--- config.mk ---
export PLATFORM = asap7
export DESIGN_NAME = fetch_unit
export DESIGN_NICKNAME = d
export VERILOG_FILES = /design/src/rtl/fetch_unit.sv
export SDC_FILE = /design/constraint.sdc
export NUM_CORES = 1
export LEC_CHECK = 0
export BUFFER_PORTS_ARGS = -buffer_cell BUFx4_ASAP7_75t_R
export CORE_MARGIN = 2
export CORE_UTILIZATION = 40
export CORNER = BC
export CTS_BUF_LIST = BUFx16f_ASAP7_75t_R
export CTS_CLUSTER_SIZE = 40
export DETAILED_ROUTE_END_ITERATION = 10
export HOLD_SLACK_MARGIN = 3.0
export PLACE_DENSITY_LB_ADDON = 0.08
export SETUP_SLACK_MARGIN = 10.0
export SYNTH_ARGS = -nofsm -noshare
export SYNTH_HDL_FRONTEND = slang
export SYNTH_SLANG_ARGS = --single-unit
--- constraint.sdc ---
# times in ps, capacitances in fF
create_clock -name clk_i -period 470 [get_ports clk_i]
set_input_delay 117.5 -clock clk_i [delete_from_list [all_inputs] [get_ports clk_i]]
set_output_delay 117.5 -clock clk_i [all_outputs]
set_load 5 [all_outputs]
--- src/rtl/fetch_unit.sv ---
// Instruction fetch stage: owns the fetch PC, issues word reads over req/ack and buffers
// {instr, pc} in a show-ahead FIFO for decode. Optional FETCH_PERF_CNT_EN adds instr_count_o.
module fetch_unit #(
  parameter int                      ARCHITECTURE = 32,
  parameter int                      FIFO_DEPTH   = 4,
  parameter logic [ARCHITECTURE-1:0] RESET_PC     = '0
) (
  input  logic                    clk_i,
  input  logic                    rst_i,
  input  logic                    redirect_valid_i,
  input  logic [ARCHITECTURE-1:0] redirect_pc_i,
  output logic                    imem_req_o,
  output logic [ARCHITECTURE-1:0] imem_addr_o,
  input  logic                    imem_ack_i,
  input  logic [ARCHITECTURE-1:0] imem_rdata_i,
  output logic                    instr_valid_o,
  output logic [ARCHITECTURE-1:0] instr_o,
  output logic [ARCHITECTURE-1:0] instr_pc_o,
  input  logic                    instr_ready_i
`ifdef FETCH_PERF_CNT_EN
  ,
  output logic [31:0]             instr_count_o
`endif
);

  localparam int PW = (FIFO_DEPTH > 1) ? $clog2(FIFO_DEPTH) : 1;
  localparam int CW = PW + 1;
  localparam logic [CW-1:0]           DEPTH_C = CW'(FIFO_DEPTH);
  localparam logic [ARCHITECTURE-1:0] PC_STEP = ARCHITECTURE'(4);

  typedef enum logic [1:0] {
    S_IDLE    = 2'd0,
    S_WAIT    = 2'd1,
    S_DISCARD = 2'd2
  } state_e;

  state_e                  state_q, state_d;
  logic [ARCHITECTURE-1:0] fetch_pc_q, fetch_pc_d;
  logic [ARCHITECTURE-1:0] addr_q, addr_d;

  logic [ARCHITECTURE-1:0] mem_instr [FIFO_DEPTH];
  logic [ARCHITECTURE-1:0] mem_pc    [FIFO_DEPTH];
  logic [PW-1:0]           rd_ptr_q, wr_ptr_q, rd_next;
  logic [CW-1:0]           count_q;
  logic [ARCHITECTURE-1:0] head_instr_q, head_pc_q;

  logic push, pop, flush;
  logic unused_pc_bits;

  assign unused_pc_bits = ^redirect_pc_i[1:0];
  assign rd_next        = rd_ptr_q + PW'(1);

  // Handshakes: imem request completes in any cycle with imem_req_o && imem_ack_i; the
  // FIFO head transfers to decode in any cycle with instr_valid_o && instr_ready_i, except
  // that a redirect in that cycle wins and the head is flushed rather than consumed.
  assign flush = redirect_valid_i;
  assign pop   = (count_q != '0) && instr_ready_i && !flush;

  always_comb begin
    state_d    = state_q;
    fetch_pc_d = fetch_pc_q;
    addr_d     = addr_q;
    push       = 1'b0;
    case (state_q)
      S_IDLE: begin
        // Issue only when a slot is free; that slot stays reserved for the returning word.
        if (!flush && (count_q < DEPTH_C)) begin
          state_d = S_WAIT;
          addr_d  = fetch_pc_q;
        end
      end
      S_WAIT: begin
        if (imem_ack_i) begin
          state_d = S_IDLE;
          if (!flush) begin
            push       = 1'b1;
            fetch_pc_d = addr_q + PC_STEP;
          end
        end else if (flush) begin
          state_d = S_DISCARD;
        end
      end
      S_DISCARD: begin
        if (imem_ack_i) state_d = S_IDLE;
      end
      default: state_d = S_IDLE;
    endcase
    if (flush) fetch_pc_d = {redirect_pc_i[ARCHITECTURE-1:2], 2'b00};
  end

  always_ff @(posedge clk_i) begin
    if (rst_i) begin
      state_q    <= S_IDLE;
      fetch_pc_q <= RESET_PC;
      addr_q     <= RESET_PC;
    end else begin
      state_q    <= state_d;
      fetch_pc_q <= fetch_pc_d;
      addr_q     <= addr_d;
    end
  end

  always_ff @(posedge clk_i) begin
    if (push) begin
      mem_instr[wr_ptr_q] <= imem_rdata_i;
      mem_pc[wr_ptr_q]    <= addr_q;
    end
  end

  // Head registers are loaded with whatever entry will be at the front next cycle, so
  // they hold their last value once the FIFO drains or is flushed.
  always_ff @(posedge clk_i) begin
    if (rst_i) begin
      count_q      <= '0;
      rd_ptr_q     <= '0;
      wr_ptr_q     <= '0;
      head_instr_q <= '0;
      head_pc_q    <= '0;
    end else if (flush) begin
      count_q  <= '0;
      rd_ptr_q <= '0;
      wr_ptr_q <= '0;
    end else begin
      if (push) wr_ptr_q <= wr_ptr_q + PW'(1);
      if (pop)  rd_ptr_q <= rd_next;
      case ({push, pop})
        2'b10:   count_q <= count_q + CW'(1);
        2'b01:   count_q <= count_q - CW'(1);
        default: count_q <= count_q;
      endcase
      if (push && ((count_q == '0) || (pop && (count_q == CW'(1))))) begin
        head_instr_q <= imem_rdata_i;
        head_pc_q    <= addr_q;
      end else if (pop && (count_q > CW'(1))) begin
        head_instr_q <= mem_instr[rd_next];
        head_pc_q    <= mem_pc[rd_next];
      end
    end
  end

  assign imem_req_o    = (state_q != S_IDLE);
  assign imem_addr_o   = addr_q;
  assign instr_valid_o = (count_q != '0);
  assign instr_o       = head_instr_q;
  assign instr_pc_o    = head_pc_q;

`ifdef FETCH_PERF_CNT_EN
  logic [31:0] perf_cnt_q;

  always_ff @(posedge clk_i) begin
    if (rst_i)    perf_cnt_q <= '0;
    else if (pop) perf_cnt_q <= perf_cnt_q + 32'd1;
  end

  assign instr_count_o = perf_cnt_q;
`endif

endmodule
==> Yosys cells after proc, flatten, opt, wreduce, memory -nomap -nowiden <==
Memories as Yosys holds them, arrays and structs flattened.
Index checks and enable logic that the tools add are counted.
{ "totals": {"romBits": 0, "output_inout_bits": 98, "n_memories": 2, "wordCells": 67, "input_bits": 69, "latch_bits": 0, "ram_bits": 256, "ff_bits": 137} }
{ "mem_list": {"columns": ["memory", "words", "word_bits", "rd", "rd_clocked_by_memory_dff", "wr", "line_no", "rtl"], "rows": [
  ["mem_instr", 4, 32, 1, 0, 1, "41", "logic [ARCHITECTURE-1:0] mem_instr [FIFO_DEPTH];"],
  ["mem_pc", 4, 32, 1, 0, 1, "42", "logic [ARCHITECTURE-1:0] mem_pc [FIFO_DEPTH];"]
]} }
{ "op_classes": {"n_eq_ne": 8, "n_reduce_logical": 22, "div_mod_pow": 0, "multipliers": 0, "bitwise": 1, "muxes": 18, "add_sub_neg": 5, "shift": 0, "order_cmp": 2} }
{ "ops": {"columns": ["operator", "count"], "rows": [
  ["$mux 32", 7],
  ["$add 32x3->32 const B", 1],
  ["$reduce_bool 2->1", 5],
  ["$mux 2", 4],
  ["$reduce_and 2->1", 4],
  ["$logic_and 1x1->1", 6],
  ["$pmux 2 s3", 1],
  ["$pmux 3 s2", 1],
  ["$mux 1", 5],
  ["$add 2x1->2 const B", 2],
  ["$eq 2x1->1 const B", 2],
  ["$eq 2x2->1 const B", 2],
  ["$ne 2x2->1 const B", 2],
  ["$add 3x1->3 const B", 1],
  ["$eq 3x1->1 const B", 1],
  ["$gt 3x1->1 const B", 1],
  ["$logic_not 3->1", 1],
  ["$lt 3x3->1 const B", 1],
  ["$ne 3x3->1 const B", 1],
  ["$reduce_and 3->1", 1],
  ["$reduce_bool 3->1", 1],
  ["$sub 3x1->3 const B", 1],
  ["$logic_not 2->1", 1],
  ["$reduce_or 2->1", 1],
  ["3 further kinds", 3]
]} }

==> Depth between registers and ports, before layout <==
Gate-level depths: netlist (run 1).
{ "depth": {"ltp_word": 8, "ltp_mapped": 8} }

==> Worst setup path before layout (run 1) <==
No wires, ideal clock.
{ "synth_path": {"path_type": "input to register", "from": "input port redirect_valid_i", "to": "memory mem_pc[3][13]", "stages": 7, "setup_time_ps": 15.2, "path_slack_ps": 172.3, "arrival_time_ps": 282.6, "path_cell_list": "BUFx2 > OR4x1 > OR3x1 > BUFx2 > BUFx2 > NAND2x1 > OA21x2"} }
{ "synth_via": {"elab_chain_len": 5} }
{ "synth_rtl": {"columns": ["item", "line_no", "rtl"], "rows": [
  ["start: declaration", "10", "input logic redirect_valid_i,"],
  ["$mux 1", "75", "if (!flush) begin"],
  ["$mux 1", "73", "if (imem_ack_i) begin"],
  ["$mux 1", "64", "case (state_q)"],
  ["$mux 1", "104", "if (push) begin"],
  ["$mux 1 (not written as such)", "106", "mem_pc[wr_ptr_q] <= addr_q;"],
  ["end: declaration", "42", null]
]} }
Every way passes these cells.

==> Worst setup path in the final report (run 1) <==
{ "layout_path": {"from": "input port redirect_valid_i", "to": "register head_instr_q[30] (netlist: instr_o[30])"} }
{ "layout_via": {"elab_chain_len": 7} }
{ "layout_rtl": {"columns": ["item", "line_no", "rtl"], "rows": [
  ["branches (longest 7 deep; another with $reduce_bool 2->1)", null, null],
  ["end signal: assignment", "132", "head_instr_q <= imem_rdata_i;"],
  ["end signal: assignment", "135", "head_instr_q <= mem_instr[rd_next];"],
  ["end: declaration", "45", "logic [ARCHITECTURE-1:0] head_instr_q, head_pc_q;"]
]} }
Parallel ways; which one is timed is not known.
A chain may end at the register's enable or synchronous reset.

==> summary.md, run 1 <==
| Metric | Value |
|---|---|
| Status | `finished clean` |
| Total power | `0.00275 W` |
| Sw frac | `0.254` |
| Drt first pass iters | `4` |
| WHS Path Cells | `2` |
| NumNets Final | `2235` |
| Avg Vias per Cell | `7.43` |
| Worst VDD drop | `3.99 mV` |
| Clk_skew | `6.86 ps` |
| Hold EP | `mem_instr[2][16]` |
| Req. time, crit path | `522 ps` |
| Post-detailed-route DRC marker count | `0` |
| Relative slew slack | `0.347` |
| Reg-to-Reg End | `instr_o[30]` |
| Worst hold-check path type | `flop to flop` |
| Grt ovf | `0` |
| Share of total power in the clock network | `0.334` |
| RSZ-0062 raised after global routing | `no` |
| Worst skew pair latency | `61 ps` |
| Slew Viols, Final | `0` |
| Comb pwr share | `0.134` |
| CTS max path bufs | `3` |
| Root Buffer | `BUFx16f` |
| Initial Util | `0.408` |
| Share of cells above drive strength 1 | `0.383` |
| Max stage delay on crit path | `60 ps` |
| IO Pins | `167` |
| Core area | `652 um^2` |
| # setup viols final | `0` |
| Worst R2R Path Depth | `6` |
| Max capacitance violation total | `0` |
| Post-synth cell types | `28` |
| Syn Area/Cell | `0.125 um^2` |
| Die area | `888 um^2` |
| First-pass GRT wire length | `9.28 mm` |
| Mapped Area | `266 um^2` |
| DR WL/cell | `2.56 um` |
| Rows | `94` |
| P_sw | `0.000698 W` |
| Worst slew pin tran | `209 ps` |
| Register share of total power | `0.532` |
| Tot GR Track Use | `0.0804` |
| Critical Path Source Type | `input port` |
| Fin Setup TNS | `0 ps` |
| Die width | `29.8 um` |
| Worst hold start | `mem_instr[2][16]` |
| Fillers | `3292` |
| Via count | `18000` |
| Final number of hold-violating endpoints | `0` |
| H-tree lvl count | `1` |
| Worst Path Max Fanout | `29` |
| Fmax | `2.99 GHz` |
| Port Buffers | `164` |
| Die height | `29.8 um` |
| Cts hold-fix bufs | `0` |
| TritonCTS clock tree | `built` |
| Detail Placement HPWL | `3.98 mm` |
| FF-to-FF Start | `state_q[0]` |
| DRT antenna net count | `0` |
| Share of the synthesized area in the top cell type | `0.431` |
| Synth Instances | `2125` |
| Area added between synthesis and finish | `8.47%` |
| Postcts setup bufs | `0` |
| CP Cell Sequence | `BUFx4 -> INVx1 -> AND4x1 -> BUFx3 -> NAND2x1 -> OA211x2 -> OA21x2` |
| Critical path class | `input port to flop` |
| Syn. warnings | `1` |
| CTS resizes | `0` |
| CP endpoint kind | `flop` |
| Top cells by area, synth | `DFFHQNx1, NAND2x1, OA211x2` |
| Tcrit/Tclk final | `0.712` |
| Setup ws final | `135 ps` |
| Vias in the first global route | `16100` |
| Diode count | `0` |
| Post-synth top area cell | `DFFHQNx1` |
| DRT iter0 DRCs | `445` |
| Crit-path slowest cell | `OA211x2` |
| Static leakage | `201 nW` |
| Largest net degree at the start of global routing | `66` |
| TritonCTS Sinks | `393` |
| Seq/Total Area, Yosys | `0.431` |
| Flop2flop setup slack | `158 ps` |
| Final WL | `6.18 mm` |
| Reg clk slew, reported paths | `13 ps` |
| Internal power | `0.00205 W` |
| Cell Pwr Density | `9530 nW/um^2` |
| Fin crit period | `335 ps` |
| Syn Nets | `2194` |
| Seq cells post-synth | `393` |
| Setup Slack @ Placement | `82.5 ps` |
| CTS Buf Count | `22` |
| Signal arrival time at the worst endpoint | `387 ps` |
| WHS | `44.7 ps` |
| GPL Wtd Cong | `0.538` |
-- flip-flops by register name, summed over array words and instances (netlist names) --
signal / flops
mem_instr: 128
wr_ptr_q: 2
instr_o: 32
count_q: 3
instr_pc_o: 32
fetch_pc_q: 32
state_q: 2
mem_pc: 128
imem_addr_o: 32
rd_ptr_q: 2
-- cell usage in the layout, fill, tap and decap left out, types with 16 or more instances in the layout --
cell type and instances:
OA211x2 208, NOR2x1 71, INVx1 272, AO21x1 154, NAND2x1 302, BUFx4 164
BUFx3 24, DFFHQNx1 392, OA21x2 214, BUFx16f 23, INVx2 16, AND2x2 142
OR3x1 54, AO221x1 40
-- synth_stat cells (all sizes together) --
library cell and instances:
AND2 142, AND3 14, AND4 1, AND5 1, AO21 154, AO221 40
AO31 1, AO32 5, AOI21 9, BUF 185, DFFHQN 393, INV 273
NAND2 302, NAND3 1, NOR2 71, NOR3 2, OA21 214, OA211 208
OAI21 12, OR2 3, OR3 57, OR4 14, OR5 7, XNOR2 15
XOR2 1
-- per-layer routing --
layer / track usage / routed length (um) / vias to the layer above
M1: - / - / 7083
M2: 0.200 / 2730 / 10000
M3: 0.157 / 2840 / 740
M4: 0.0202 / 451 / 126
M5: 0.0138 / 157 / 2
M6: 0 / 0 / 0
M7: 0 / 0 / -
-- per-stage QoR --
step | cell area, um^2 | cells | util
2_1_floorplan | 266 | 2125 | -
3_3_place_gp | 280 | 2378 | 0.430
3_5_place_dp | 280 | 2378 | 0.430
4_1_cts | 289 | 2418 | 0.443
5_1_grt | 289 | 2418 | 0.443
6_report | 289 | 2418 | 0.443
-- cells by family after synthesis --
kind of cell,synth area share
AO/OA/AOI/OAI,0.258
AND/OR/NAND/NOR,0.205
buffers and inverters,0.0972
flip-flops,0.431
XOR/XNOR,0.00969
-- critical path: cells and delay by family --
family	cells	cell delay (ps)
AOI/OAI and AO/OA	2	78
buffers and inverters	3	72
and+or+nand+nor	2	102
-- power by group through the flow --
stage	logic, W	registers [W]	clock network [W]
finish	0.000368	0.00146	0.000921
global route	0.000388	0.00147	0.000968
CTS	0.000370	0.00147	0.000935
floorplan	0.000315	0.00148	0
detailed placement	0.000367	0.00151	0
global placement	0.000366	0.00150	0
-- layout make-up --
cell class | instances | area, um^2 | share of cell area
Inverter | 273 | 12.0 | 0.0415
Timing Repair Buffer | 202 | 20.9 | 0.0723
Clock buffer | 23 | 7.38 | 0.0256
Clock inverter | 17 | 1.01 | 0.00348
Multi-Input combinational cell | 1274 | 126 | 0.436
Sequential cell | 393 | 115 | 0.397
Tap cell | 236 | 6.88 | 0.0238
-- worst max-delay path by stage --
| stage | from | endpoint | slack, ps |
|---|---|---|---|
| final | redirect_valid_i | instr_o[30] | 135 |
| after global routing | redirect_valid_i | instr_o[30] | 136 |
| after detailed placement | redirect_valid_i | instr_o[29] | 83 |
| after floorplan | redirect_valid_i | mem_pc[3][13] | 172 |
| after CTS | redirect_valid_i | instr_pc_o[6] | 147 |
| after global placement | redirect_valid_i | instr_pc_o[0] | 84 |
(Power assumes the default switching activity.)
==> run 2: changes to the inputs <==
clock period = 315 ps   (was 470 ps; I/O delays follow)
==> summary.md, run 2 (synthesized netlist as in run 1, its figures left out) <==
| Metric | Value |
|---|---|
| Critical path class | `flop to output port (was input port to flop)` |
| Fmax | `3.67 GHz` |
| FF-to-FF Start | `state_q[0] (unchanged)` |
| # setup viols final | `0 (unchanged)` |
| Crit-path slowest cell | `DFFHQNx1 (was OA211x2)` |
| Diode count | `0 (unchanged)` |
| Largest net degree at the start of global routing | `72 (was 66)` |
| Total power | `0.00412 W (was 0.00275 W)` |
| Req. time, crit path | `236 ps (was 522 ps)` |
| CP Cell Sequence | `INVx1 -> BUFx4 (was BUFx4 -> INVx1 -> AND4x1 -> BUFx3 -> NAND2x1 -> OA211x2 -> OA21x2)` |
| Static leakage | `206 nW (was 201 nW)` |
| Die height | `29.8 um (unchanged)` |
| Setup crit end | `imem_addr_o[16] (was instr_o[30])` |
| Postcts setup bufs | `0 (unchanged)` |
| Final cell count without fillers | `2443 (was 2418)` |
| Most common cell after layout, fill and taps aside | `DFFHQNx1 (unchanged)` |
| Status | `finished clean (unchanged)` |
| Worst hold-check path type | `input port to flop (was flop to flop)` |
| Relative slew slack | `0.602 (was 0.347)` |
| Worst VDD drop | `7.37 mV (was 3.99 mV)` |
| Signal arrival time at the worst endpoint | `194 ps (was 387 ps)` |
| TritonCTS clock tree | `built (unchanged)` |
| Critical Path Source Type | `flop (was input port)` |
| Final WL | `6.18 mm (about the same)` |
| Initial Util | `0.408 (unchanged)` |
| Share of cells above drive strength 1 | `0.390 (was 0.383)` |
| Worst skew pair latency | `63 ps (was 61 ps)` |
| Placed insts | `2404 (was 2378)` |
| Max capacitance violation total | `0 (unchanged)` |
| Via count | `18100 (was 18000)` |
| Rows | `94 (unchanged)` |
| Most frequent cells in the layout | `DFFHQNx1, NAND2x1, INVx1, OA21x2, OA211x2 (unchanged)` |
| Worst Path Max Fanout | `10 (was 29)` |
| Fin Setup TNS | `0 ps (unchanged)` |
| Cts hold-fix bufs | `0 (unchanged)` |
| DRT iter0 DRCs | `490 (was 445)` |
| DRT antenna net count | `0 (unchanged)` |
| Worst slew pin tran | `127 ps (was 209 ps)` |
| Drt first pass iters | `4 (unchanged)` |
| Slew Viols, Final | `0 (unchanged)` |
| Crit path from | `imem_addr_o[16] (was redirect_valid_i)` |
| Reg clk slew, reported paths | `15 ps (was 13 ps)` |
| Clk_skew | `7.70 ps (was 6.86 ps)` |
| CTS max path bufs | `3 (unchanged)` |
| Root Buffer | `BUFx16f (unchanged)` |
| Max stage delay on crit path | `69 ps (was 60 ps)` |
| IO Pins | `167 (unchanged)` |
| Die width | `29.8 um (unchanged)` |
| CTS resizes | `0 (unchanged)` |
| DR WL/cell | `2.53 um (was 2.56 um)` |
| Tot GR Track Use | `0.0806 (was 0.0804)` |
| Reg-to-Reg End | `instr_o[30] (unchanged)` |
| Fin crit period | `273 ps` |
| Vias in the first global route | `16100 (about the same)` |
| Detail Placement HPWL | `4.04 mm (was 3.98 mm)` |
| Largest registers | `mem_instr x128, mem_pc x128 (unchanged)` |
| Cell Pwr Density | `14100 nW/um^2 (was 9530 nW/um^2)` |
| M4 Wirelength | `469 um (was 451 um)` |
| Area added between synthesis and finish | `9.63% (was 8.47%)` |
| First-pass GRT wire length | `9.27 mm (was 9.28 mm)` |
| Final number of hold-violating endpoints | `0 (unchanged)` |
| CTS Buf Count | `22 (unchanged)` |
| M3 wire len | `2.83 mm (was 2.84 mm)` |
| Fillers | `3311 (was 3292)` |
| RSZ-0062 raised after global routing | `no (unchanged)` |
| Flop2flop setup slack | `60 ps (was 158 ps)` |
| Wl on M2 | `2.72 mm (was 2.73 mm)` |
| Die area | `888 um^2 (unchanged)` |
| GPL Wtd Cong | `0.537 (was 0.538)` |
| Worst R2R Path Depth | `6 (unchanged)` |
| Tcrit/Tclk final | `0.866` |
| Post-detailed-route DRC marker count | `0 (unchanged)` |
| Core area | `652 um^2 (unchanged)` |
| Port Buffers | `164 (unchanged)` |
| NumNets Final | `2261 (was 2235)` |
| TritonCTS Sinks | `393 (unchanged)` |
| CP endpoint kind | `output port (was flop)` |
| Final core occ | `0.447 (was 0.443)` |
| Avg Vias per Cell | `7.42 (was 7.43)` |
| H-tree lvl count | `1 (unchanged)` |
| Grt ovf | `0 (unchanged)` |
[run 2: changes by cell type in the layout (fill, tap and decap cells not counted), sizes merged]
cell | previous run | this run
INV | 290 | 289
BUF | 225 | 251
[run 2: worst min path at each step]
| stage | to | cells after the start | slack [ps] | startpoint |
|---|---|---|---|---|
| 4_1_cts | fetch_pc_q[31] | 3 | 28 | redirect_pc_i[31] |
| 3_3_place_gp | mem_instr[0][20] | 2 | 44 | mem_instr[0][20] |
| 2_1_floorplan | mem_instr[0][0] | 2 | 43 | mem_instr[0][0] |
| 3_5_place_dp | mem_instr[0][31] | 2 | 44 | mem_instr[0][31] |
| 5_1_grt | fetch_pc_q[11] | 3 | 30 | redirect_pc_i[11] |
| 6_report | fetch_pc_q[31] | 3 | 37 | redirect_pc_i[31] |
[run 2: cell type report]
cell class	count	area, um^2	area share
multi-input combinational	1274	126	0.432
timing repair buffer	228	24.0	0.0821
clock buffer	23	7.38	0.0253
clock inverter	16	1.01	0.00345
sequential	393	115	0.393
inverter	273	12.0	0.0410
tap	236	6.88	0.0236
[run 2: power by group]
group / leakage, nW / total, W / internal (W) / switching [W]
Combinational: 138 / 0.000567 / 0.000297 / 0.000270
Sequential: 59.8 / 0.00217 / 0.00209 / 0.0000826
Clock: 8.11 / 0.00138 / 0.000684 / 0.000692
[run 2: per-stage QoR]
step	hold slack, ps	worst slack (ps)	instance area [um^2]
after floorplan	43.4	56.0	266
after global placement	44.2	37.8	283
after detailed placement	44.2	35.2	283
after CTS	28.1	34.2	292
after global routing	30.2	35.7	292
final	36.6	42.3	292
[run 2: critical path, delay by kind of cell, from the launching register on]
| kind | cells | cell delay, ps |
|---|---|---|
| DFF | 1 | 69 |
| buffers and inverters | 2 | 60 |
[run 2: metal layers]
metal  vias up  part of all wire  GRT usage
M1        7133                 -          -
M2       10100              0.44      0.203
M3         794              0.46      0.156
M4         118             0.076     0.0181
M5           0             0.026     0.0151
M6           0                 0          0
M7           -                 0          0
